**config.mk**
```make
export PLATFORM = ihp-sg13g2
export DESIGN_NAME = amo_unit
export DESIGN_NICKNAME = d
export VERILOG_FILES = /design/src/rtl/amo_unit.sv
export SDC_FILE = /design/constraint.sdc
export NUM_CORES = 1
export LEC_CHECK = 0
export ABC_CLOCK_PERIOD_IN_PS = 3700
export BUFFER_PORTS_ARGS = -buffer_cell sg13g2_buf_1
export CAP_MARGIN = 25
export CORE_ASPECT_RATIO = 1.5
export CORE_MARGIN = 24
export CORE_UTILIZATION = 35
export DETAILED_ROUTE_END_ITERATION = 6
export PLACE_DENSITY = 0.51
export SLEW_MARGIN = 5
export SYNTH_ARGS = -nofsm -noshare
export SYNTH_HDL_FRONTEND = slang
export SYNTH_SLANG_ARGS = --single-unit
```
**constraint.sdc**
```tcl
create_clock -name iCLK -period 3.7 [get_ports iCLK]
set_input_delay 1.11 -clock iCLK [delete_from_list [all_inputs] [get_ports iCLK]]
set_output_delay 1.11 -clock iCLK [all_outputs]
set_load 0.1 [all_outputs]
```
**src/rtl/amo_unit.sv**
```systemverilog
// RV32A read-modify-write engine: LR.W / SC.W / AMO*.W with a single snooped reservation.
// Define AMO_MINMAX_EN to build AMOMIN/AMOMAX/AMOMINU/AMOMAXU; otherwise those encodings are illegal.
module amo_unit #(
    parameter int RD_LAT = 1
) (
    input  logic        iCLK,
    input  logic        iRST_N,
    input  logic        iSTART,
    input  logic [4:0]  iFUNCT5,
    input  logic [31:0] iRS1,
    input  logic [31:0] iRS2,
    output logic        oBUSY,
    output logic        oDONE,
    output logic [31:0] oRESULT,
    output logic        oMISALIGN,
    output logic        oILLEGAL,
    input  logic        iST_WR,
    input  logic [7:0]  iST_ADDR,
    output logic        oRAM_CE,
    output logic        oRAM_RD,
    output logic        oRAM_WR,
    output logic [7:0]  oRAM_ADDR,
    output logic [31:0] oRAM_DATA_WR,
    input  logic [31:0] iRAM_DATA_RD
);

    typedef enum logic [2:0] {IDLE, RD, WAIT, WR, DONE} stateT;
    typedef enum logic [3:0] {
        OP_ADD, OP_SWAP, OP_LR, OP_SC, OP_XOR, OP_AND, OP_OR,
        OP_MIN, OP_MAX, OP_MINU, OP_MAXU, OP_BAD
    } opT;

    localparam int CntW = (RD_LAT > 1) ? $clog2(RD_LAT) : 1;

    stateT            state;
    opT               opReg, startOp;
    logic [7:0]       addrReg;
    logic [31:0]      rs2Reg, oldReg, amoNew;
    logic [CntW-1:0]  waitCnt;
    logic             resValid;
    logic [7:0]       resAddr;
    logic             scPass, snoopHitRes;

    // NOTE: every variable gets a default before the case so no path leaves it unassigned (no latch).
    always_comb begin
        startOp = OP_BAD;
        case (iFUNCT5)
            5'b00000: startOp = OP_ADD;
            5'b00001: startOp = OP_SWAP;
            5'b00010: startOp = OP_LR;
            5'b00011: startOp = OP_SC;
            5'b00100: startOp = OP_XOR;
            5'b01100: startOp = OP_AND;
            5'b01000: startOp = OP_OR;
`ifdef AMO_MINMAX_EN
            5'b10000: startOp = OP_MIN;
            5'b10100: startOp = OP_MAX;
            5'b11000: startOp = OP_MINU;
            5'b11100: startOp = OP_MAXU;
`endif
            default:  startOp = OP_BAD;
        endcase
    end

    // New memory value from the word arriving in the last WAIT cycle; ties keep the old word.
    always_comb begin
        amoNew = rs2Reg;
        case (opReg)
            OP_ADD:  amoNew = iRAM_DATA_RD + rs2Reg;
            OP_XOR:  amoNew = iRAM_DATA_RD ^ rs2Reg;
            OP_AND:  amoNew = iRAM_DATA_RD & rs2Reg;
            OP_OR:   amoNew = iRAM_DATA_RD | rs2Reg;
`ifdef AMO_MINMAX_EN
            OP_MIN:  amoNew = ($signed(rs2Reg) < $signed(iRAM_DATA_RD)) ? rs2Reg : iRAM_DATA_RD;
            OP_MAX:  amoNew = ($signed(rs2Reg) > $signed(iRAM_DATA_RD)) ? rs2Reg : iRAM_DATA_RD;
            OP_MINU: amoNew = (rs2Reg < iRAM_DATA_RD) ? rs2Reg : iRAM_DATA_RD;
            OP_MAXU: amoNew = (rs2Reg > iRAM_DATA_RD) ? rs2Reg : iRAM_DATA_RD;
`endif
            default: amoNew = rs2Reg;
        endcase
    end

    assign snoopHitRes = iST_WR && (iST_ADDR == resAddr);
    assign scPass      = resValid && !snoopHitRes && (resAddr == iRS1[9:2]);

    // NOTE: sequential state uses non-blocking assignments only, so every read sees pre-edge values.
    always_ff @(posedge iCLK or negedge iRST_N) begin
        if (!iRST_N) begin
            state        <= IDLE;
            opReg        <= OP_BAD;
            addrReg      <= '0;
            rs2Reg       <= '0;
            oldReg       <= '0;
            waitCnt      <= '0;
            resValid     <= 1'b0;
            resAddr      <= '0;
            oBUSY        <= 1'b0;
            oDONE        <= 1'b0;
            oRESULT      <= '0;
            oMISALIGN    <= 1'b0;
            oILLEGAL     <= 1'b0;
            oRAM_CE      <= 1'b0;
            oRAM_RD      <= 1'b0;
            oRAM_WR      <= 1'b0;
            oRAM_ADDR    <= '0;
            oRAM_DATA_WR <= '0;
        end else begin
            if (snoopHitRes) resValid <= 1'b0;
            case (state)
                IDLE: if (iSTART) begin
                    opReg   <= startOp;
                    addrReg <= iRS1[9:2];
                    rs2Reg  <= iRS2;
                    oBUSY   <= 1'b1;
                    if (iRS1[1:0] != 2'b00) begin
                        state     <= DONE;
                        oDONE     <= 1'b1;
                        oMISALIGN <= 1'b1;
                    end else if (startOp == OP_BAD) begin
                        state    <= DONE;
                        oDONE    <= 1'b1;
                        oILLEGAL <= 1'b1;
                    end else if (startOp == OP_SC) begin
                        resValid <= 1'b0;
                        if (scPass) begin
                            state        <= WR;
                            oRAM_CE      <= 1'b1;
                            oRAM_WR      <= 1'b1;
                            oRAM_ADDR    <= iRS1[9:2];
                            oRAM_DATA_WR <= iRS2;
                        end else begin
                            state   <= DONE;
                            oDONE   <= 1'b1;
                            oRESULT <= 32'd1;
                        end
                    end else begin
                        state     <= RD;
                        oRAM_CE   <= 1'b1;
                        oRAM_RD   <= 1'b1;
                        oRAM_ADDR <= iRS1[9:2];
                    end
                end
                RD: begin
                    state   <= WAIT;
                    oRAM_RD <= 1'b0;
                    waitCnt <= CntW'(RD_LAT - 1);
                end
                WAIT: if (waitCnt == '0) begin
                    oldReg <= iRAM_DATA_RD;
                    if (opReg == OP_LR) begin
                        state     <= DONE;
                        oRAM_CE   <= 1'b0;
                        oRAM_ADDR <= '0;
                        oDONE     <= 1'b1;
                        oRESULT   <= iRAM_DATA_RD;
                    end else begin
                        state        <= WR;
                        oRAM_WR      <= 1'b1;
                        oRAM_DATA_WR <= amoNew;
                    end
                end else begin
                    waitCnt <= waitCnt - 1'b1;
                end
                WR: begin
                    state        <= DONE;
                    oRAM_CE      <= 1'b0;
                    oRAM_WR      <= 1'b0;
                    oRAM_ADDR    <= '0;
                    oRAM_DATA_WR <= '0;
                    oDONE        <= 1'b1;
                    oRESULT      <= (opReg == OP_SC) ? 32'd0 : oldReg;
                end
                DONE: begin
                    state     <= IDLE;
                    oBUSY     <= 1'b0;
                    oDONE     <= 1'b0;
                    oRESULT   <= '0;
                    oMISALIGN <= 1'b0;
                    oILLEGAL  <= 1'b0;
                    // The reservation is armed on leaving DONE so a snoop in the DONE cycle still kills it.
                    if (opReg == OP_LR && !oMISALIGN) begin
                        resAddr  <= addrReg;
                        resValid <= !(iST_WR && (iST_ADDR == addrReg));
                    end
                end
                default: state <= IDLE;
            endcase
        end
    end

endmodule

```
## After elaboration in Yosys (flattened, before gate mapping)

Index checks and enable logic that the tools add are counted.

- Output and inout port bits: 79
- Bits of input ports: 113
- Logic and storage cells: 169
- Register bits after elaboration: 168

- Multiplexer cells: 81
- Bitwise gates (word level): 4
- Add/sub/neg operators: 2
- Equality and inequality tests: 35
- Reductions and logical operators: 29

Operator list:

| kind | number |
|---|---|
| two-way mux 32 bit | 15 |
| one-hot mux 32 bit (4 select lines) | 2 |
| one-hot mux 32 bit (3 select lines) | 1 |
| two-way mux 8 bit | 7 |
| two-way mux 1 bit | 37 |
| adder 32 bit | 1 |
| AND 32 bit | 1 |
| OR 32 bit | 1 |
| XOR 32 bit | 1 |
| one-hot mux 4 bit (7 select lines) | 1 |
| == test 8 bit | 3 |
| != test 2 bit (second input constant) | 12 |
| one-hot mux 8 bit (3 select lines) | 1 |
| two-way mux 3 bit | 7 |
| AND reduction 8 bit | 2 |
| == test 4 x 2 -> 1 bit (second input constant) | 3 |
| == test 4 x 3 -> 1 bit (second input constant) | 3 |
| one-hot mux 1 bit (2 select lines) | 6 |
| one-hot mux 3 bit (4 select lines) | 1 |
| == test 5 x 2 -> 1 bit (second input constant) | 2 |
| == test 5 x 4 -> 1 bit (second input constant) | 2 |
| AND reduction 2 bit | 5 |
| != test 4 bit (second input constant) | 2 |
| nonzero test 2 bit | 4 |
| other kinds (23) | 31 |

## Logic depth before layout (Yosys ltp)

Gate-level depths: netlist of the first run.

- Depth after elaboration: 11
- Depth in mapped cells: 17
- Mapped depth without buffers: 13

## Worst setup path before layout of the first run

No wires, ideal clock.

- Path type: in2reg
- Start point: in iRAM_DATA_RD[2]
- End point: reg oRAM_DATA_WR[16]
- Stages: 17
- Arrival time: 2.966 ns
- Path slack: 0.614 ns
- Path buffers: 4
- Setup time: 0.120 ns
- Data required time: 3.580 ns
- Path through: buf_8 -> nand4_1 -> nand4_1 -> or3_1 -> and2_1 -> buf_4 -> a221oi_1 -> buf_2 -> o21ai_1 -> buf_4 -> o21ai_1 -> nand3_1 -> a221oi_1 -> nor2_2 -> a221oi_1 -> or4_1 -> and4_1

- Cells in the longest elaborated chain, start to end: 5

RTL lines:

| element | RTL line | text |
|---|---|---|
| from (decl) | 24 | `input logic [31:0] iRAM_DATA_RD` |
| adder 32 bit | 69 | `OP_ADD: amoNew = iRAM_DATA_RD + rs2Reg;` |
| one-hot mux 32 bit (4 select lines) | 68 | `case (opReg)` |
| two-way mux 32 bit | 150 | `if (opReg == OP_LR) begin` |
| two-way mux 32 bit | 148 | `WAIT: if (waitCnt == '0) begin` |
| one-hot mux 32 bit (3 select lines) | 109 | `case (state)` |
| to (signal assigned) | 130 | `oRAM_DATA_WR <= iRS2;` |
| to (signal assigned) | 159 | `oRAM_DATA_WR <= amoNew;` |
| to (decl) | 23 | `output logic [31:0] oRAM_DATA_WR,` |

No other way between the ends. The select of a mux whose other input is x is not followed.
A chain may end at the register's enable or synchronous reset.

## Worst setup path in the final report of the first run

- Start point: in iRAM_DATA_RD[1]
- End point: reg oRAM_DATA_WR[31]

The elaborated chain is that of the path after synthesis.

==> results of run 1 <==
placed cells by master, fill, tap and decap left out, types with 21 or more instances in the layout:
cell type        Yosys  routed
sg13g2_a21o_1       21      21
sg13g2_a21oi_1      63      63
sg13g2_a22oi_1      88      88
sg13g2_buf_1       113     324
sg13g2_buf_16        2      49
sg13g2_dfrbpq_1    167     167
sg13g2_inv_1        37      44
sg13g2_mux2_1       71      71
sg13g2_nand2_1     130     130
sg13g2_nand2b_1     51      51
sg13g2_nand3_1      44      44
sg13g2_nor2_1       62      62
sg13g2_o21ai_1     196     196
sg13g2_xnor2_1      40      40
sg13g2_xor2_1       25      25
through the flow:
| step | hold slack [ns] | cells | cell area [um^2] | setup WS, ns |
|---|---|---|---|---|
| after floorplan | 0.263 | 1252 | 18900 | 0.614 |
| after global placement | 0.270 | 1446 | 20200 | 0.162 |
| after detailed placement | 0.274 | 1446 | 20200 | 0.125 |
| after CTS | 0.280 | 1502 | 22500 | 0.430 |
| after global routing | 0.291 | 1502 | 22500 | 0.199 |
| final | 0.274 | 1502 | 22500 | 0.376 |
state kept, by name, summed over array words and instances, names as in the netlist, 4 cells and up:
register,cells
addrReg,8
opReg,4
oRAM_DATA_WR,32
resAddr,8
rs2Reg,32
oRESULT,32
oldReg,32
oRAM_ADDR,8
cells by family (layout without fill, tap and decap cells):
logic type,Yosys count,count (layout)
multiplexers,71,71
AND/OR/NAND/NOR,391,391
flip-flops,167,167
XOR/XNOR,65,65
buffers and inverters,174,424
AO/OA/AOI/OAI,384,384
worst reg2reg max path, stage by stage, from the launching register on:
cell and delay (ns):
sg13g2_dfrbpq_1 0.23, sg13g2_nand4_1 0.08, sg13g2_nand4_1 0.14, sg13g2_or3_1 0.19, sg13g2_and2_1 0.12, sg13g2_a221oi_1 0.26
sg13g2_buf_1 0.15, sg13g2_buf_1 0.17, sg13g2_a21o_1 0.15, sg13g2_a21o_1 0.11, sg13g2_nand3_1 0.09, sg13g2_nand4_1 0.08
sg13g2_buf_1 0.17, sg13g2_nand2_1 0.15, sg13g2_a21oi_1 0.14, sg13g2_or4_1 0.12, sg13g2_nand4_1 0.13
final cells by class:
| cell class | count | area, um^2 | share of cell area (%) |
|---|---|---|---|
| timing repair buffer | 331 | 2450 | 10.9 |
| clock buffer | 49 | 2220 | 9.90 |
| clock inverter | 7 | 38.1 | 0.170 |
| inverter | 37 | 201 | 0.897 |
| multi-input combinational | 911 | 9360 | 41.7 |
| sequential | 167 | 8180 | 36.4 |
final timing paths:
check | depth (start not counted) | endpoint | slack (ns)
setup reg to reg | 16 | oRAM_DATA_WR[31] | 1.06
hold / removal | 2 | oRESULT[5] | 0.27
setup / recovery | 17 | oRAM_DATA_WR[31] | 0.38
min in group asynchronous | 2 | oMISALIGN | 1.21
max in group asynchronous | 5 | oRESULT[16] | 1.70
hold reg to reg | 2 | oRESULT[5] | 0.27
power by group through the flow:
stage | Sequential [mW] | Clock (mW) | Combinational (mW)
after floorplan | 4.48 | 0 | 1.77
after global placement | 3.76 | 0 | 3.14
after CTS | 3.76 | 2.67 | 3.17
final | 3.75 | 2.65 | 3.16
after detailed placement | 3.77 | 0 | 3.15
after global routing | 3.82 | 2.76 | 3.43
layer usage:
layer	up-vias	part of all wire [%]
Metal1	5015	-
Metal2	4554	51
Metal3	194	46
Metal4	2	2.6
Metal5	-	0.016
==> flow_summary.html, run 1 <==
<table>
<tr><th>Metric</th><th>Value</th></tr>
<tr><th colspan="2">Synth</th></tr>
<tr><td>Flop and latch count out of synthesis</td><td>167</td></tr>
<tr><td>Share of synthesized area spent on multiplexers</td><td>6.81%</td></tr>
<tr><td>Commonest cells post-synth</td><td>sg13g2_o21ai_1 (196), sg13g2_dfrbpq_1 (167), sg13g2_nand2_1 (130)</td></tr>
<tr><td>Synthesis Warnings</td><td>1</td></tr>
<tr><td>Cell count after synthesis</td><td>1252</td></tr>
<tr><td>Yosys top cell by area</td><td>sg13g2_dfrbpq_1</td></tr>
<tr><td>Synthesized-area fraction occupied by xor and xnor cells</td><td>4.98%</td></tr>
<tr><td>Distinct cell type count after synthesis</td><td>31</td></tr>
<tr><td>Part of the Yosys area used for sequential elements</td><td>43.2%</td></tr>
<tr><td>Most used flip-flop cell after synthesis</td><td>sg13g2_dfrbpq_1</td></tr>
<tr><td>Post-Syn Area</td><td>0.0189 mm^2</td></tr>
<tr><td>Area share of the largest cell type after synthesis</td><td>43.2%</td></tr>
<tr><td>Post-Synthesis Net Count</td><td>1365</td></tr>
<tr><td>Post-synthesis compound-gate area fraction</td><td>20.1%</td></tr>
<tr><td>Synth area leaders</td><td>sg13g2_dfrbpq_1 (43%), sg13g2_o21ai_1 (9.4%), sg13g2_mux2_1 (6.8%)</td></tr>
<tr><td>Mean instance size in the synthesized netlist</td><td>15.1 um^2</td></tr>
<tr><td>Main combinational cell family by area after synthesis</td><td>compound AO/OA/AOI/OAI gates</td></tr>
<tr><td>Fraction of the mapped netlist area in simple logic gates</td><td>17.6%</td></tr>
<tr><td>Most common cell in the netlist</td><td>sg13g2_o21ai_1</td></tr>
<tr><th colspan="2">Clock network</th></tr>
<tr><td>CTS clk-pin slew, worst paths</td><td>0.02 ns</td></tr>
<tr><td>Sinks on the clock net</td><td>167</td></tr>
<tr><td>Root buf cell</td><td>sg13g2_buf_16</td></tr>
<tr><td>Post-CTS Resized</td><td>0</td></tr>
<tr><td>Post-CTS setup-driven buffer insertion count</td><td>0</td></tr>
<tr><td>CTS Buf Count</td><td>49</td></tr>
<tr><td>Insertion delay of the later-clocked pin in the worst-skew pair</td><td>0.30 ns</td></tr>
<tr><td>TritonCTS clock tree</td><td>built</td></tr>
<tr><td>Maximum buffer depth of the clock tree</td><td>3</td></tr>
<tr><td>CTS Hold Bufs</td><td>0</td></tr>
<tr><td>H-Tree Level Count</td><td>5</td></tr>
<tr><th colspan="2">Global route</th></tr>
<tr><td>GR Util Metal2</td><td>19.5%</td></tr>
<tr><td>Grt Metal3 use</td><td>13.1%</td></tr>
<tr><td>Global-route wire length before repair</td><td>72.7 mm</td></tr>
<tr><td>Antenna violations before repair</td><td>0</td></tr>
<tr><td>Pin count of the biggest net entering global routing</td><td>17</td></tr>
<tr><td>Total overflow reported by the global router</td><td>0</td></tr>
<tr><td>Global-route usage over all layers</td><td>8.04%</td></tr>
<tr><td>Metal4 Use GR</td><td>0.173%</td></tr>
<tr><td>Most Crowded Layer GR</td><td>Metal2</td></tr>
<tr><td>Via count of the first global-routing pass</td><td>9990</td></tr>
<tr><th colspan="2">Floorplanning</th></tr>
<tr><td>Area enclosed by the die boundary</td><td>0.0792 mm^2</td></tr>
<tr><td>Number of tap instances</td><td>0</td></tr>
<tr><td>Die X</td><td>238 um</td></tr>
<tr><td>Initial Utilization</td><td>35.7%</td></tr>
<tr><td>Number of top-level design ports</td><td>192</td></tr>
<tr><td>DIE HEIGHT</td><td>333 um</td></tr>
<tr><td>Floorplan row count</td><td>74</td></tr>
<tr><td>Floorplan Core Area</td><td>0.0530 mm^2</td></tr>
<tr><th colspan="2">Outcome</th></tr>
<tr><td>Failing checks</td><td>max-fanout violations</td></tr>
<tr><td>Result of the run</td><td>finished with violations</td></tr>
<tr><th colspan="2">Cells and area</th></tr>
<tr><td>Share of final-layout standard cells stronger than drive strength 1</td><td>3.79%</td></tr>
<tr><td>Count of fill cells added during filler insertion</td><td>3303</td></tr>
<tr><td>Layout net count</td><td>1610</td></tr>
<tr><td>Synth-to-layout area growth</td><td>18.6%</td></tr>
<tr><td>Core Util, Final</td><td>42.3%</td></tr>
<tr><td>Final antenna diode count</td><td>0</td></tr>
<tr><th colspan="2">Critical path</th></tr>
<tr><td>CP Class</td><td>primary input to flop</td></tr>
<tr><td>Origin of the critical flop-to-flop path</td><td>rs2Reg[0]</td></tr>
<tr><td>CP Cell Sequence</td><td>buf_1 &gt; nand3_1 &gt; nand4_1 &gt; or3_1 &gt; and2_1 &gt; a221oi_1 &gt; buf_1 &gt; buf_1 &gt; a21o_1 &gt; a21o_1 &gt; nand3_1 &gt; nand4_1 &gt; buf_1 &gt; nand2_1 &gt; a21oi_1 &gt; or4_1 &gt; nand4_1</td></tr>
<tr><td>Largest fanout on the critical path</td><td>6</td></tr>
<tr><td>Worst setup SP type</td><td>primary input</td></tr>
<tr><td>Library cell appearing most often on the critical path</td><td>sg13g2_buf_1</td></tr>
<tr><td>Critical path buffers and inverters</td><td>4</td></tr>
<tr><td>Maximum single-stage delay on the critical path</td><td>0.26 ns</td></tr>
<tr><td>Capturing element type of the critical path</td><td>flop</td></tr>
<tr><td>Source of the critical timing path</td><td>iRAM_DATA_RD[1]</td></tr>
<tr><td>Slowest library cell on the worst path</td><td>sg13g2_a221oi_1</td></tr>
<tr><td>Req. time, crit path</td><td>3.84 ns</td></tr>
<tr><td>Family with the most delay on the worst path</td><td>simple AND/OR/NAND/NOR gates</td></tr>
<tr><td>Crit path DAT</td><td>3.47 ns</td></tr>
<tr><th colspan="2">Detailed routing</th></tr>
<tr><td>1st-pass router iterations</td><td>5</td></tr>
<tr><td>Antenna Violating Nets Remaining</td><td>0</td></tr>
<tr><td>Average routed wire per standard cell</td><td>32.3 um</td></tr>
<tr><td>Routed length on Metal4</td><td>1.25 mm</td></tr>
<tr><td>Amount of wire on Metal3 after detailed routing</td><td>22.3 mm</td></tr>
<tr><td>DR DRC count</td><td>0</td></tr>
<tr><td>Wl on Metal2</td><td>25.0 mm</td></tr>
<tr><td>Via-per-instance ratio</td><td>6.50</td></tr>
<tr><td>Initial DRC count</td><td>520</td></tr>
<tr><td>Total wire length after detailed routing</td><td>48.5 mm</td></tr>
<tr><td>Total number of vias</td><td>9765</td></tr>
<tr><th colspan="2">Timing</th></tr>
<tr><td>Clock Skews</td><td>0.0155 ns</td></tr>
<tr><td>Pins Over Slew Limit</td><td>0</td></tr>
<tr><td>Time the final worst path needs with I/O delays and setup</td><td>3.32 ns</td></tr>
<tr><td>Peak Freq</td><td>301 MHz</td></tr>
<tr><td>Actual slew at the worst max-slew pin</td><td>0.543 ns</td></tr>
<tr><td>Setup violations, final</td><td>0</td></tr>
<tr><td>Remaining max-slew budget at the tightest pin</td><td>78.3%</td></tr>
<tr><td>Post-route clock period utilization</td><td>89.8%</td></tr>
<tr><td>Max-fanout violation count</td><td>1</td></tr>
<tr><td>Hold violation count in the final report</td><td>0</td></tr>
<tr><td>Sum of negative setup slack</td><td>0 ns</td></tr>
<tr><td>Unrepaired setup endpoints after global routing</td><td>no</td></tr>
<tr><th colspan="2">Place</th></tr>
<tr><td>HPWL reported at the end of detailed placement</td><td>38.9 mm</td></tr>
<tr><td>Final weighted congestion in routability-driven placement</td><td>0.508</td></tr>
<tr><td>Number of buffer cells added on primary ports</td><td>169</td></tr>
<tr><th colspan="2">Power</th></tr>
<tr><td>Final total power</td><td>9.56 mW</td></tr>
<tr><td>Internal power component</td><td>6.35 mW</td></tr>
<tr><td>Combinational cell fraction of total power</td><td>33.1%</td></tr>
<tr><td>Power share of the clock group</td><td>27.7%</td></tr>
<tr><td>Static Leakage</td><td>2040 nW</td></tr>
<tr><td>Peak supply drop</td><td>10700 uV</td></tr>
<tr><td>Net switching power figure</td><td>3.21 mW</td></tr>
<tr><td>Flop pwr share</td><td>39.2%</td></tr>
<tr><td>Areal power density over the cells</td><td>426 mW/mm^2</td></tr>
<tr><td>Net Sw Frac</td><td>33.6%</td></tr>
<tr><th colspan="2">Worst hold path</th></tr>
<tr><td>Source of the worst hold timing path</td><td>oRESULT[5]</td></tr>
<tr><td>Worst hold-check path type</td><td>flop to flop</td></tr>
<tr><th colspan="2">Flow run</th></tr>
<tr><td>Max-cap viol count</td><td>0</td></tr>
</table>
Power figures use the tool's default switching activity.
==> inputs of run 2 (changes only) <==
--- a/config.mk
+++ b/config.mk
@@ -8,11 +8,13 @@
 export ABC_CLOCK_PERIOD_IN_PS = 3700
 export BUFFER_PORTS_ARGS = -buffer_cell sg13g2_buf_1
 export CAP_MARGIN = 25
+export CELL_PAD_IN_SITES_DETAIL_PLACEMENT = 2
+export CELL_PAD_IN_SITES_GLOBAL_PLACEMENT = 2
 export CORE_ASPECT_RATIO = 1.5
 export CORE_MARGIN = 24
 export CORE_UTILIZATION = 35
 export DETAILED_ROUTE_END_ITERATION = 6
-export PLACE_DENSITY = 0.51
+export PLACE_DENSITY = 0.75
 export SLEW_MARGIN = 5
 export SYNTH_ARGS = -nofsm -noshare
 export SYNTH_HDL_FRONTEND = slang
==> run 2 against run 1 <==
Compared with the run above: the run still ends with max-fanout violations unresolved; power increased by 0.72%; global-route usage increased by 0.93 points; combinational power hardly changed; first-iteration DRC count rose by 15%; hold slack gained 0.0022 ns; critical path depth is 1 lower; worst setup slack gained 0.050 ns; register-to-register slack improved by 0.05 ns; sequential power is essentially flat; design area decreased by 0.22%; utilization fell by 0.092 points; critical path type unchanged.
==> flow_summary.html, run 2 (synthesis gave the netlist of run 1 again) <==
<table>
<tr><th>Metric</th><th>Value</th></tr>
<tr><th colspan="2">Floorplanning</th></tr>
<tr><td>Die X</td><td>238 um (unchanged)</td></tr>
<tr><td>Number of top-level design ports</td><td>192 (unchanged)</td></tr>
<tr><td>Number of tap instances</td><td>0 (unchanged)</td></tr>
<tr><td>DIE HEIGHT</td><td>333 um (unchanged)</td></tr>
<tr><td>Floorplan row count</td><td>74 (unchanged)</td></tr>
<tr><td>Initial Utilization</td><td>35.7% (unchanged)</td></tr>
<tr><td>Floorplan Core Area</td><td>0.0530 mm^2 (unchanged)</td></tr>
<tr><td>Area enclosed by the die boundary</td><td>0.0792 mm^2 (unchanged)</td></tr>
<tr><th colspan="2">Power</th></tr>
<tr><td>Final total power</td><td>9.63 mW (+0.72%)</td></tr>
<tr><td>Areal power density over the cells</td><td>430 mW/mm^2 (+0.94%)</td></tr>
<tr><td>Static Leakage</td><td>2010 nW (-1.5%)</td></tr>
<tr><td>Peak supply drop</td><td>7630 uV (-28%)</td></tr>
<tr><th colspan="2">Clock network</th></tr>
<tr><td>CTS Buf Count</td><td>49 (unchanged)</td></tr>
<tr><td>Insertion delay of the later-clocked pin in the worst-skew pair</td><td>0.30 ns (about the same)</td></tr>
<tr><td>TritonCTS clock tree</td><td>built</td></tr>
<tr><td>Post-CTS setup-driven buffer insertion count</td><td>0 (unchanged)</td></tr>
<tr><td>Root buf cell</td><td>sg13g2_buf_16</td></tr>
<tr><td>CTS Hold Bufs</td><td>0 (unchanged)</td></tr>
<tr><td>CTS clk-pin slew, worst paths</td><td>0.02 ns (about the same)</td></tr>
<tr><td>Sinks on the clock net</td><td>167 (unchanged)</td></tr>
<tr><td>H-Tree Level Count</td><td>5 (unchanged)</td></tr>
<tr><td>Post-CTS Resized</td><td>0 (unchanged)</td></tr>
<tr><td>Maximum buffer depth of the clock tree</td><td>3 (unchanged)</td></tr>
<tr><th colspan="2">Place</th></tr>
<tr><td>Dpl cell area</td><td>0.0201 mm^2 (-0.24%)</td></tr>
<tr><td>Number of buffer cells added on primary ports</td><td>169 (unchanged)</td></tr>
<tr><td>Instance count after placement with tap cells included</td><td>1441 (-0.35%)</td></tr>
<tr><td>Final weighted congestion in routability-driven placement</td><td>0.501 (-1.5%)</td></tr>
<tr><td>HPWL reported at the end of detailed placement</td><td>42.5 mm (+9.2%)</td></tr>
<tr><th colspan="2">Critical path</th></tr>
<tr><td>Slowest library cell on the worst path</td><td>sg13g2_a221oi_1</td></tr>
<tr><td>Crit path DAT</td><td>3.44 ns (-0.03 ns)</td></tr>
<tr><td>Worst setup SP type</td><td>primary input</td></tr>
<tr><td>Req. time, crit path</td><td>3.86 ns (+0.02 ns)</td></tr>
<tr><td>Maximum single-stage delay on the critical path</td><td>0.26 ns (about the same)</td></tr>
<tr><td>CP Cell Sequence</td><td>buf_1 &gt; nand4_1 &gt; nand4_1 &gt; or3_1 &gt; and2_1 &gt; a221oi_1 &gt; buf_2 &gt; o21ai_1 &gt; buf_1 &gt; a221oi_1 &gt; o21ai_1 &gt; nand3_1 &gt; a21o_1 &gt; nand4_1 &gt; a22oi_1 &gt; a21oi_1</td></tr>
<tr><td>Largest fanout on the critical path</td><td>6 (unchanged)</td></tr>
<tr><td>Capturing element type of the critical path</td><td>flop</td></tr>
<tr><td>Critical path buffers and inverters</td><td>3 (-1)</td></tr>
<tr><td>CP Class</td><td>primary input to flop</td></tr>
<tr><td>Library cell appearing most often on the critical path</td><td>sg13g2_nand4_1</td></tr>
<tr><td>Family with the most delay on the worst path</td><td>compound AO/OA/AOI/OAI gates</td></tr>
<tr><th colspan="2">Outcome</th></tr>
<tr><td>Failing checks</td><td>max-fanout violations</td></tr>
<tr><td>Result of the run</td><td>finished with violations</td></tr>
<tr><th colspan="2">Timing</th></tr>
<tr><td>Pins Over Slew Limit</td><td>0 (unchanged)</td></tr>
<tr><td>Actual slew at the worst max-slew pin</td><td>0.583 ns (+0.0396 ns)</td></tr>
<tr><td>Post-route clock period utilization</td><td>88.5% (-1.4 points)</td></tr>
<tr><td>Hold violation count in the final report</td><td>0 (unchanged)</td></tr>
<tr><td>Unrepaired setup endpoints after global routing</td><td>no</td></tr>
<tr><td>Clock Skews</td><td>0.00608 ns (-0.00939 ns)</td></tr>
<tr><td>Max-fanout violation count</td><td>1 (unchanged)</td></tr>
<tr><td>Peak Freq</td><td>305 MHz (+1.5%)</td></tr>
<tr><td>Setup violations, final</td><td>0 (unchanged)</td></tr>
<tr><td>Sum of negative setup slack</td><td>0 ns (unchanged)</td></tr>
<tr><td>Time the final worst path needs with I/O delays and setup</td><td>3.27 ns (-0.0501 ns)</td></tr>
<tr><td>Remaining max-slew budget at the tightest pin</td><td>76.8% (-1.6 points)</td></tr>
<tr><th colspan="2">Detailed routing</th></tr>
<tr><td>Total wire length after detailed routing</td><td>54.1 mm (+12%)</td></tr>
<tr><td>DR DRC count</td><td>0 (unchanged)</td></tr>
<tr><td>Average routed wire per standard cell</td><td>36.2 um (+12%)</td></tr>
<tr><td>Antenna Violating Nets Remaining</td><td>0 (unchanged)</td></tr>
<tr><td>1st-pass router iterations</td><td>5 (unchanged)</td></tr>
<tr><td>Via-per-instance ratio</td><td>6.61 (+1.6%)</td></tr>
<tr><td>Total number of vias</td><td>9889 (+1.3%)</td></tr>
<tr><td>Initial DRC count</td><td>596 (+15%)</td></tr>
<tr><th colspan="2">Cells and area</th></tr>
<tr><td>Most common cell after layout, fill and taps aside</td><td>sg13g2_buf_1</td></tr>
<tr><td>Share of final-layout standard cells stronger than drive strength 1</td><td>4.07% (+0.28 points)</td></tr>
<tr><td>Summed area of non-filler cells in the final layout</td><td>0.0224 mm^2 (-0.22%)</td></tr>
<tr><td>Layout net count</td><td>1605 (-0.31%)</td></tr>
<tr><td>Count of fill cells added during filler insertion</td><td>3565 (+7.9%)</td></tr>
<tr><td>Final antenna diode count</td><td>0 (unchanged)</td></tr>
<tr><td>Post-layout instance count excluding filler cells</td><td>1497 (-0.33%)</td></tr>
<tr><td>Core Util, Final</td><td>42.3% (-0.092 points)</td></tr>
<tr><td>Synth-to-layout area growth</td><td>18.4%</td></tr>
<tr><td>Leading cell types in the layout, fill and taps excluded</td><td>sg13g2_buf_1 (315), sg13g2_o21ai_1 (196), sg13g2_dfrbpq_1 (167)</td></tr>
<tr><th colspan="2">Worst hold path</th></tr>
<tr><td>Worst hold-check path type</td><td>flop to flop</td></tr>
<tr><th colspan="2">Global route</th></tr>
<tr><td>Antenna violations before repair</td><td>0 (unchanged)</td></tr>
<tr><td>Pin count of the biggest net entering global routing</td><td>17 (unchanged)</td></tr>
<tr><td>Global-route usage over all layers</td><td>8.97% (+0.93 points)</td></tr>
<tr><td>Global-route wire length before repair</td><td>81.9 mm (+13%)</td></tr>
<tr><td>Via count of the first global-routing pass</td><td>10800 (+7.7%)</td></tr>
<tr><td>Total overflow reported by the global router</td><td>0 (unchanged)</td></tr>
<tr><th colspan="2">Flow run</th></tr>
<tr><td>Max-cap viol count</td><td>0 (unchanged)</td></tr>
</table>
## run 2: changes by cell type in the layout (fill, tap and decap cells not counted), sizes merged
cell and change:
buf -5
## run 2: path summary, 6_finish.rpt
kind,from,end,slack (ns),depth (start not counted)
min in group asynchronous,iRST_N,oRAM_DATA_WR[21],1.39,2
min reg2reg,oRESULT[23],oRESULT[23],0.28,2
max in group asynchronous,iRST_N,resAddr[2],1.69,4
max,iRAM_DATA_RD[0],oRAM_DATA_WR[22],0.43,16
min,oRESULT[23],oRESULT[23],0.28,2
max reg2reg,rs2Reg[0],oRAM_DATA_WR[22],1.11,15
## run 2: cell type report
class                   instances  area, um^2  share of cell area (%)
inverters                      37         201                   0.899
clock buffers                  49        2220                    9.92
clock inverters                 7        38.1                   0.170
flip-flops and latches        167        8180                    36.5
multi-input cells             911        9360                    41.8
repair buffers                326        2400                    10.7
## run 2: stage by stage
step	setup WS, ns	hold slack (ns)
after floorplan	0.614	0.263
after global placement	0.205	0.269
after detailed placement	0.157	0.274
after CTS	0.439	0.280
after global routing	0.196	0.294
final	0.426	0.276
## run 2: power by group
group,switching (mW),internal (mW)
combinational,2.19,1.00
clock,0.743,1.92
sequential,0.372,3.40
## run 2: worst reg2reg max path: stages (launching register included)
cell	delay [ns]
sg13g2_dfrbpq_1	0.24
sg13g2_nand4_1	0.09
sg13g2_nand4_1	0.17
sg13g2_or3_1	0.20
sg13g2_and2_1	0.13
sg13g2_a221oi_1	0.17
sg13g2_buf_2	0.17
sg13g2_o21ai_1	0.13
sg13g2_buf_1	0.13
sg13g2_a221oi_1	0.26
sg13g2_o21ai_1	0.13
sg13g2_nand3_1	0.12
sg13g2_a21o_1	0.10
sg13g2_nand4_1	0.11
sg13g2_a22oi_1	0.19
sg13g2_a21oi_1	0.11
## run 2: per-layer routing
metal	routed length (um)	GRT usage [%]	up-vias
Metal4	1430	0.0270	2
Metal3	22000	13.0	182
Metal2	30700	24.0	4715
Metal1	-	-	4990
Metal5	7	0	-
==> inputs of run 3 (changes only) <==
--- a/config.mk
+++ b/config.mk
@@ -10,11 +10,12 @@
 export CAP_MARGIN = 25
 export CELL_PAD_IN_SITES_DETAIL_PLACEMENT = 2
 export CELL_PAD_IN_SITES_GLOBAL_PLACEMENT = 2
-export CORE_ASPECT_RATIO = 1.5
+export CORE_ASPECT_RATIO = 2
 export CORE_MARGIN = 24
 export CORE_UTILIZATION = 35
 export DETAILED_ROUTE_END_ITERATION = 6
 export PLACE_DENSITY = 0.75
+export REMOVE_ABC_BUFFERS = 1
 export SLEW_MARGIN = 5
 export SYNTH_ARGS = -nofsm -noshare
 export SYNTH_HDL_FRONTEND = slang
==> run 3 against run 2 <==
Compared with the run above: the run still ends with max-fanout violations unresolved; global-route usage grew 0.21 points; critical path depth is the same; non-clock buffer count grew 4; clock-buffer cell count stayed put; sequential power hardly changed; register-to-register slack worse by 0.15 ns; via count is 1.3% higher; worst setup slack lost 0.10 ns; hold slack gained 0.0026 ns; design area about the same; utilization shrank 0.22 points; critical endpoint is now oRAM_DATA_WR[16].
==> flow_summary.html, run 3 (synthesis gave the netlist of run 1 again) <==
<table>
<tr><th>Metric</th><th>Value</th></tr>
<tr><th colspan="2">Outcome</th></tr>
<tr><td>Result of the run</td><td>finished with violations</td></tr>
<tr><td>Failing checks</td><td>max-fanout violations</td></tr>
<tr><th colspan="2">Worst hold path</th></tr>
<tr><td>Worst hold-check path type</td><td>flop to flop</td></tr>
<tr><td>Cell depth of the worst hold path</td><td>2 (unchanged)</td></tr>
<tr><th colspan="2">Critical path</th></tr>
<tr><td>Number of cells on the worst reg-to-reg path</td><td>15 (unchanged)</td></tr>
<tr><td>Capturing element type of the critical path</td><td>flop</td></tr>
<tr><td>Crit path DAT</td><td>3.56 ns (+0.12 ns)</td></tr>
<tr><td>CP Class</td><td>primary input to flop</td></tr>
<tr><td>Worst setup SP type</td><td>primary input</td></tr>
<tr><td>Req. time, crit path</td><td>3.88 ns (+0.02 ns)</td></tr>
<tr><td>Largest fanout on the critical path</td><td>6 (unchanged)</td></tr>
<tr><td>Setup slack, reg-to-reg</td><td>0.96 ns (-0.15 ns)</td></tr>
<tr><th colspan="2">Clock network</th></tr>
<tr><td>Post-CTS setup-driven buffer insertion count</td><td>0 (unchanged)</td></tr>
<tr><td>Maximum buffer depth of the clock tree</td><td>3 (unchanged)</td></tr>
<tr><td>Sinks on the clock net</td><td>167 (unchanged)</td></tr>
<tr><td>Insertion delay of the later-clocked pin in the worst-skew pair</td><td>0.30 ns (about the same)</td></tr>
<tr><td>CTS Buf Count</td><td>49 (unchanged)</td></tr>
<tr><td>Root buf cell</td><td>sg13g2_buf_16</td></tr>
<tr><td>Post-CTS Resized</td><td>0 (unchanged)</td></tr>
<tr><td>CTS Hold Bufs</td><td>0 (unchanged)</td></tr>
<tr><td>TritonCTS clock tree</td><td>built</td></tr>
<tr><td>CTS clk-pin slew, worst paths</td><td>0.02 ns (about the same)</td></tr>
<tr><td>H-Tree Level Count</td><td>5 (unchanged)</td></tr>
<tr><th colspan="2">Timing</th></tr>
<tr><td>Max-fanout violation count</td><td>1 (unchanged)</td></tr>
<tr><td>Setup violations, final</td><td>0 (unchanged)</td></tr>
<tr><td>Sum of negative setup slack</td><td>0 ns (unchanged)</td></tr>
<tr><td>Hold violation count in the final report</td><td>0 (unchanged)</td></tr>
<tr><td>Unrepaired setup endpoints after global routing</td><td>no</td></tr>
<tr><td>Peak Freq</td><td>296 MHz (-3.0%)</td></tr>
<tr><td>Clock Skews</td><td>0.0139 ns (+0.00778 ns)</td></tr>
<tr><td>Smallest setup slack after layout</td><td>0.323 ns (-0.102 ns)</td></tr>
<tr><td>Pins Over Slew Limit</td><td>0 (unchanged)</td></tr>
<tr><td>Post-route clock period utilization</td><td>91.3% (+2.8 points)</td></tr>
<tr><td>Remaining max-slew budget at the tightest pin</td><td>75.9% (-0.90 points)</td></tr>
<tr><td>Time the final worst path needs with I/O delays and setup</td><td>3.38 ns (+0.102 ns)</td></tr>
<tr><td>Worst hold slack</td><td>0.279 ns (+0.00258 ns)</td></tr>
<tr><td>Actual slew at the worst max-slew pin</td><td>0.605 ns (+0.0226 ns)</td></tr>
<tr><th colspan="2">Detailed routing</th></tr>
<tr><td>Antenna Violating Nets Remaining</td><td>0 (unchanged)</td></tr>
<tr><td>DR DRC count</td><td>0 (unchanged)</td></tr>
<tr><td>Total number of vias</td><td>10000 (+1.3%)</td></tr>
<tr><td>Via-per-instance ratio</td><td>6.68 (+1.1%)</td></tr>
<tr><td>Total wire length after detailed routing</td><td>55.4 mm (+2.3%)</td></tr>
<tr><td>Initial DRC count</td><td>549 (-7.9%)</td></tr>
<tr><td>1st-pass router iterations</td><td>5 (unchanged)</td></tr>
<tr><td>Average routed wire per standard cell</td><td>36.9 um (+2.0%)</td></tr>
<tr><th colspan="2">Floorplanning</th></tr>
<tr><td>Number of tap instances</td><td>0 (unchanged)</td></tr>
<tr><td>Floorplan Core Area</td><td>0.0534 mm^2 (+0.62%)</td></tr>
<tr><td>Die X</td><td>212 um (-11%)</td></tr>
<tr><td>Floorplan row count</td><td>86 (+16%)</td></tr>
<tr><td>DIE HEIGHT</td><td>377 um (+13%)</td></tr>
<tr><td>Initial Utilization</td><td>35.5% (-0.22 points)</td></tr>
<tr><td>Number of top-level design ports</td><td>192 (unchanged)</td></tr>
<tr><td>Area enclosed by the die boundary</td><td>0.0801 mm^2 (+1.1%)</td></tr>
<tr><th colspan="2">Cells and area</th></tr>
<tr><td>Final antenna diode count</td><td>0 (unchanged)</td></tr>
<tr><td>Most common cell after layout, fill and taps aside</td><td>sg13g2_buf_1</td></tr>
<tr><td>Synth-to-layout area growth</td><td>18.5% (about the same)</td></tr>
<tr><td>Core Util, Final</td><td>42.0% (-0.22 points)</td></tr>
<tr><td>Layout net count</td><td>1609 (+0.25%)</td></tr>
<tr><td>Leading cell types in the layout, fill and taps excluded</td><td>sg13g2_buf_1 (323), sg13g2_o21ai_1 (196), sg13g2_dfrbpq_1 (167)</td></tr>
<tr><td>Post-layout instance count excluding filler cells</td><td>1501 (+0.27%)</td></tr>
<tr><td>Share of final-layout standard cells stronger than drive strength 1</td><td>3.80% (-0.28 points)</td></tr>
<tr><td>Summed area of non-filler cells in the final layout</td><td>0.0224 mm^2 (about the same)</td></tr>
<tr><th colspan="2">Global route</th></tr>
<tr><td>Via count of the first global-routing pass</td><td>10600 (-1.1%)</td></tr>
<tr><td>Global-route usage over all layers</td><td>9.17% (+0.21 points)</td></tr>
<tr><td>Total overflow reported by the global router</td><td>0 (unchanged)</td></tr>
<tr><td>Pin count of the biggest net entering global routing</td><td>17 (unchanged)</td></tr>
<tr><td>Global-route wire length before repair</td><td>82.6 mm (+0.89%)</td></tr>
<tr><td>Antenna violations before repair</td><td>0 (unchanged)</td></tr>
<tr><th colspan="2">Power</th></tr>
<tr><td>Power share of the clock group</td><td>27.5% (-0.2 points)</td></tr>
<tr><td>Combinational cell fraction of total power</td><td>33.5% (+0.4 points)</td></tr>
<tr><td>Internal power component</td><td>6.33 mW (about the same)</td></tr>
<tr><td>Net switching power figure</td><td>3.35 mW (+1.4%)</td></tr>
<tr><td>Areal power density over the cells</td><td>432 mW/mm^2 (+0.43%)</td></tr>
<tr><td>Final total power</td><td>9.68 mW (+0.53%)</td></tr>
<tr><td>Net Sw Frac</td><td>34.6% (+0.29 points)</td></tr>
<tr><td>Static Leakage</td><td>2030 nW (+1.1%)</td></tr>
<tr><td>Peak supply drop</td><td>14200 uV (+86%)</td></tr>
<tr><td>Flop pwr share</td><td>39.0% (-0.2 points)</td></tr>
<tr><th colspan="2">Place</th></tr>
<tr><td>Number of buffer cells added on primary ports</td><td>169 (unchanged)</td></tr>
<tr><td>Dpl cell area</td><td>0.0202 mm^2 (+0.11%)</td></tr>
<tr><td>Instance count after placement with tap cells included</td><td>1445 (+0.28%)</td></tr>
<tr><td>Final weighted congestion in routability-driven placement</td><td>0.525 (+4.8%)</td></tr>
<tr><td>HPWL reported at the end of detailed placement</td><td>44.1 mm (+3.7%)</td></tr>
<tr><td>Setup Slack @ Placement</td><td>0.0401 ns (-0.117 ns)</td></tr>
<tr><th colspan="2">Flow run</th></tr>
<tr><td>Max-cap viol count</td><td>0 (unchanged)</td></tr>
</table>
[run 3: cell types whose count changed in the layout (fill, tap and decap cells not counted)]
cell | previous run | this run
sg13g2_buf_1 | 315 | 323
sg13g2_buf_2 | 10 | 6
[run 3: critical path: stages]
cell and delay, ns:
sg13g2_buf_1 0.12, sg13g2_buf_1 0.13, sg13g2_nand2_1 0.05, sg13g2_nand3_1 0.13
sg13g2_or3_1 0.20, sg13g2_and2_1 0.14, sg13g2_a221oi_1 0.23, sg13g2_o21ai_1 0.14
sg13g2_buf_1 0.16, sg13g2_nand2_1 0.10, sg13g2_nand3_1 0.12, sg13g2_a221oi_1 0.29
sg13g2_nor2_2 0.10, sg13g2_a221oi_1 0.21, sg13g2_or4_1 0.17, sg13g2_and4_1 0.14
[run 3: area by class of cell]
type / count / area, um^2
clock buffers: 49 / 2220
clock inverters: 7 / 38.1
repair buffers: 330 / 2420
fillers: 3587 / 30900
multi-input cells: 911 / 9360
inverters: 37 / 201
flip-flops and latches: 167 / 8180
[run 3: routing by layer]
metal	GRT usage (%)	part of all wire [%]	wire length [um]	vias up
Metal5	0	0.060	33	-
Metal4	0.292	2.5	1390	2
Metal3	12.7	40	22000	167
Metal2	25.0	58	32000	4844
Metal1	-	-	-	5009
[run 3: worst paths after layout]
check                              endpoint       startpoint
setup / recovery           oRAM_DATA_WR[16]  iRAM_DATA_RD[2]
hold reg to reg                 oRESULT[11]      oRESULT[11]
min in group asynchronous       oRESULT[21]           iRST_N
hold / removal                  oRESULT[11]      oRESULT[11]
setup reg to reg           oRAM_DATA_WR[16]        rs2Reg[1]
max in group asynchronous      oRAM_ADDR[0]           iRST_N
[run 3: power groups by stage]
stage | sequential [mW] | combinational [mW] | clock, mW
after global placement | 3.76 | 3.15 | 0
after global routing | 3.84 | 3.51 | 2.77
after floorplan | 4.60 | 1.45 | 0
final | 3.78 | 3.24 | 2.66
after CTS | 3.78 | 3.26 | 2.68
after detailed placement | 3.79 | 3.24 | 0
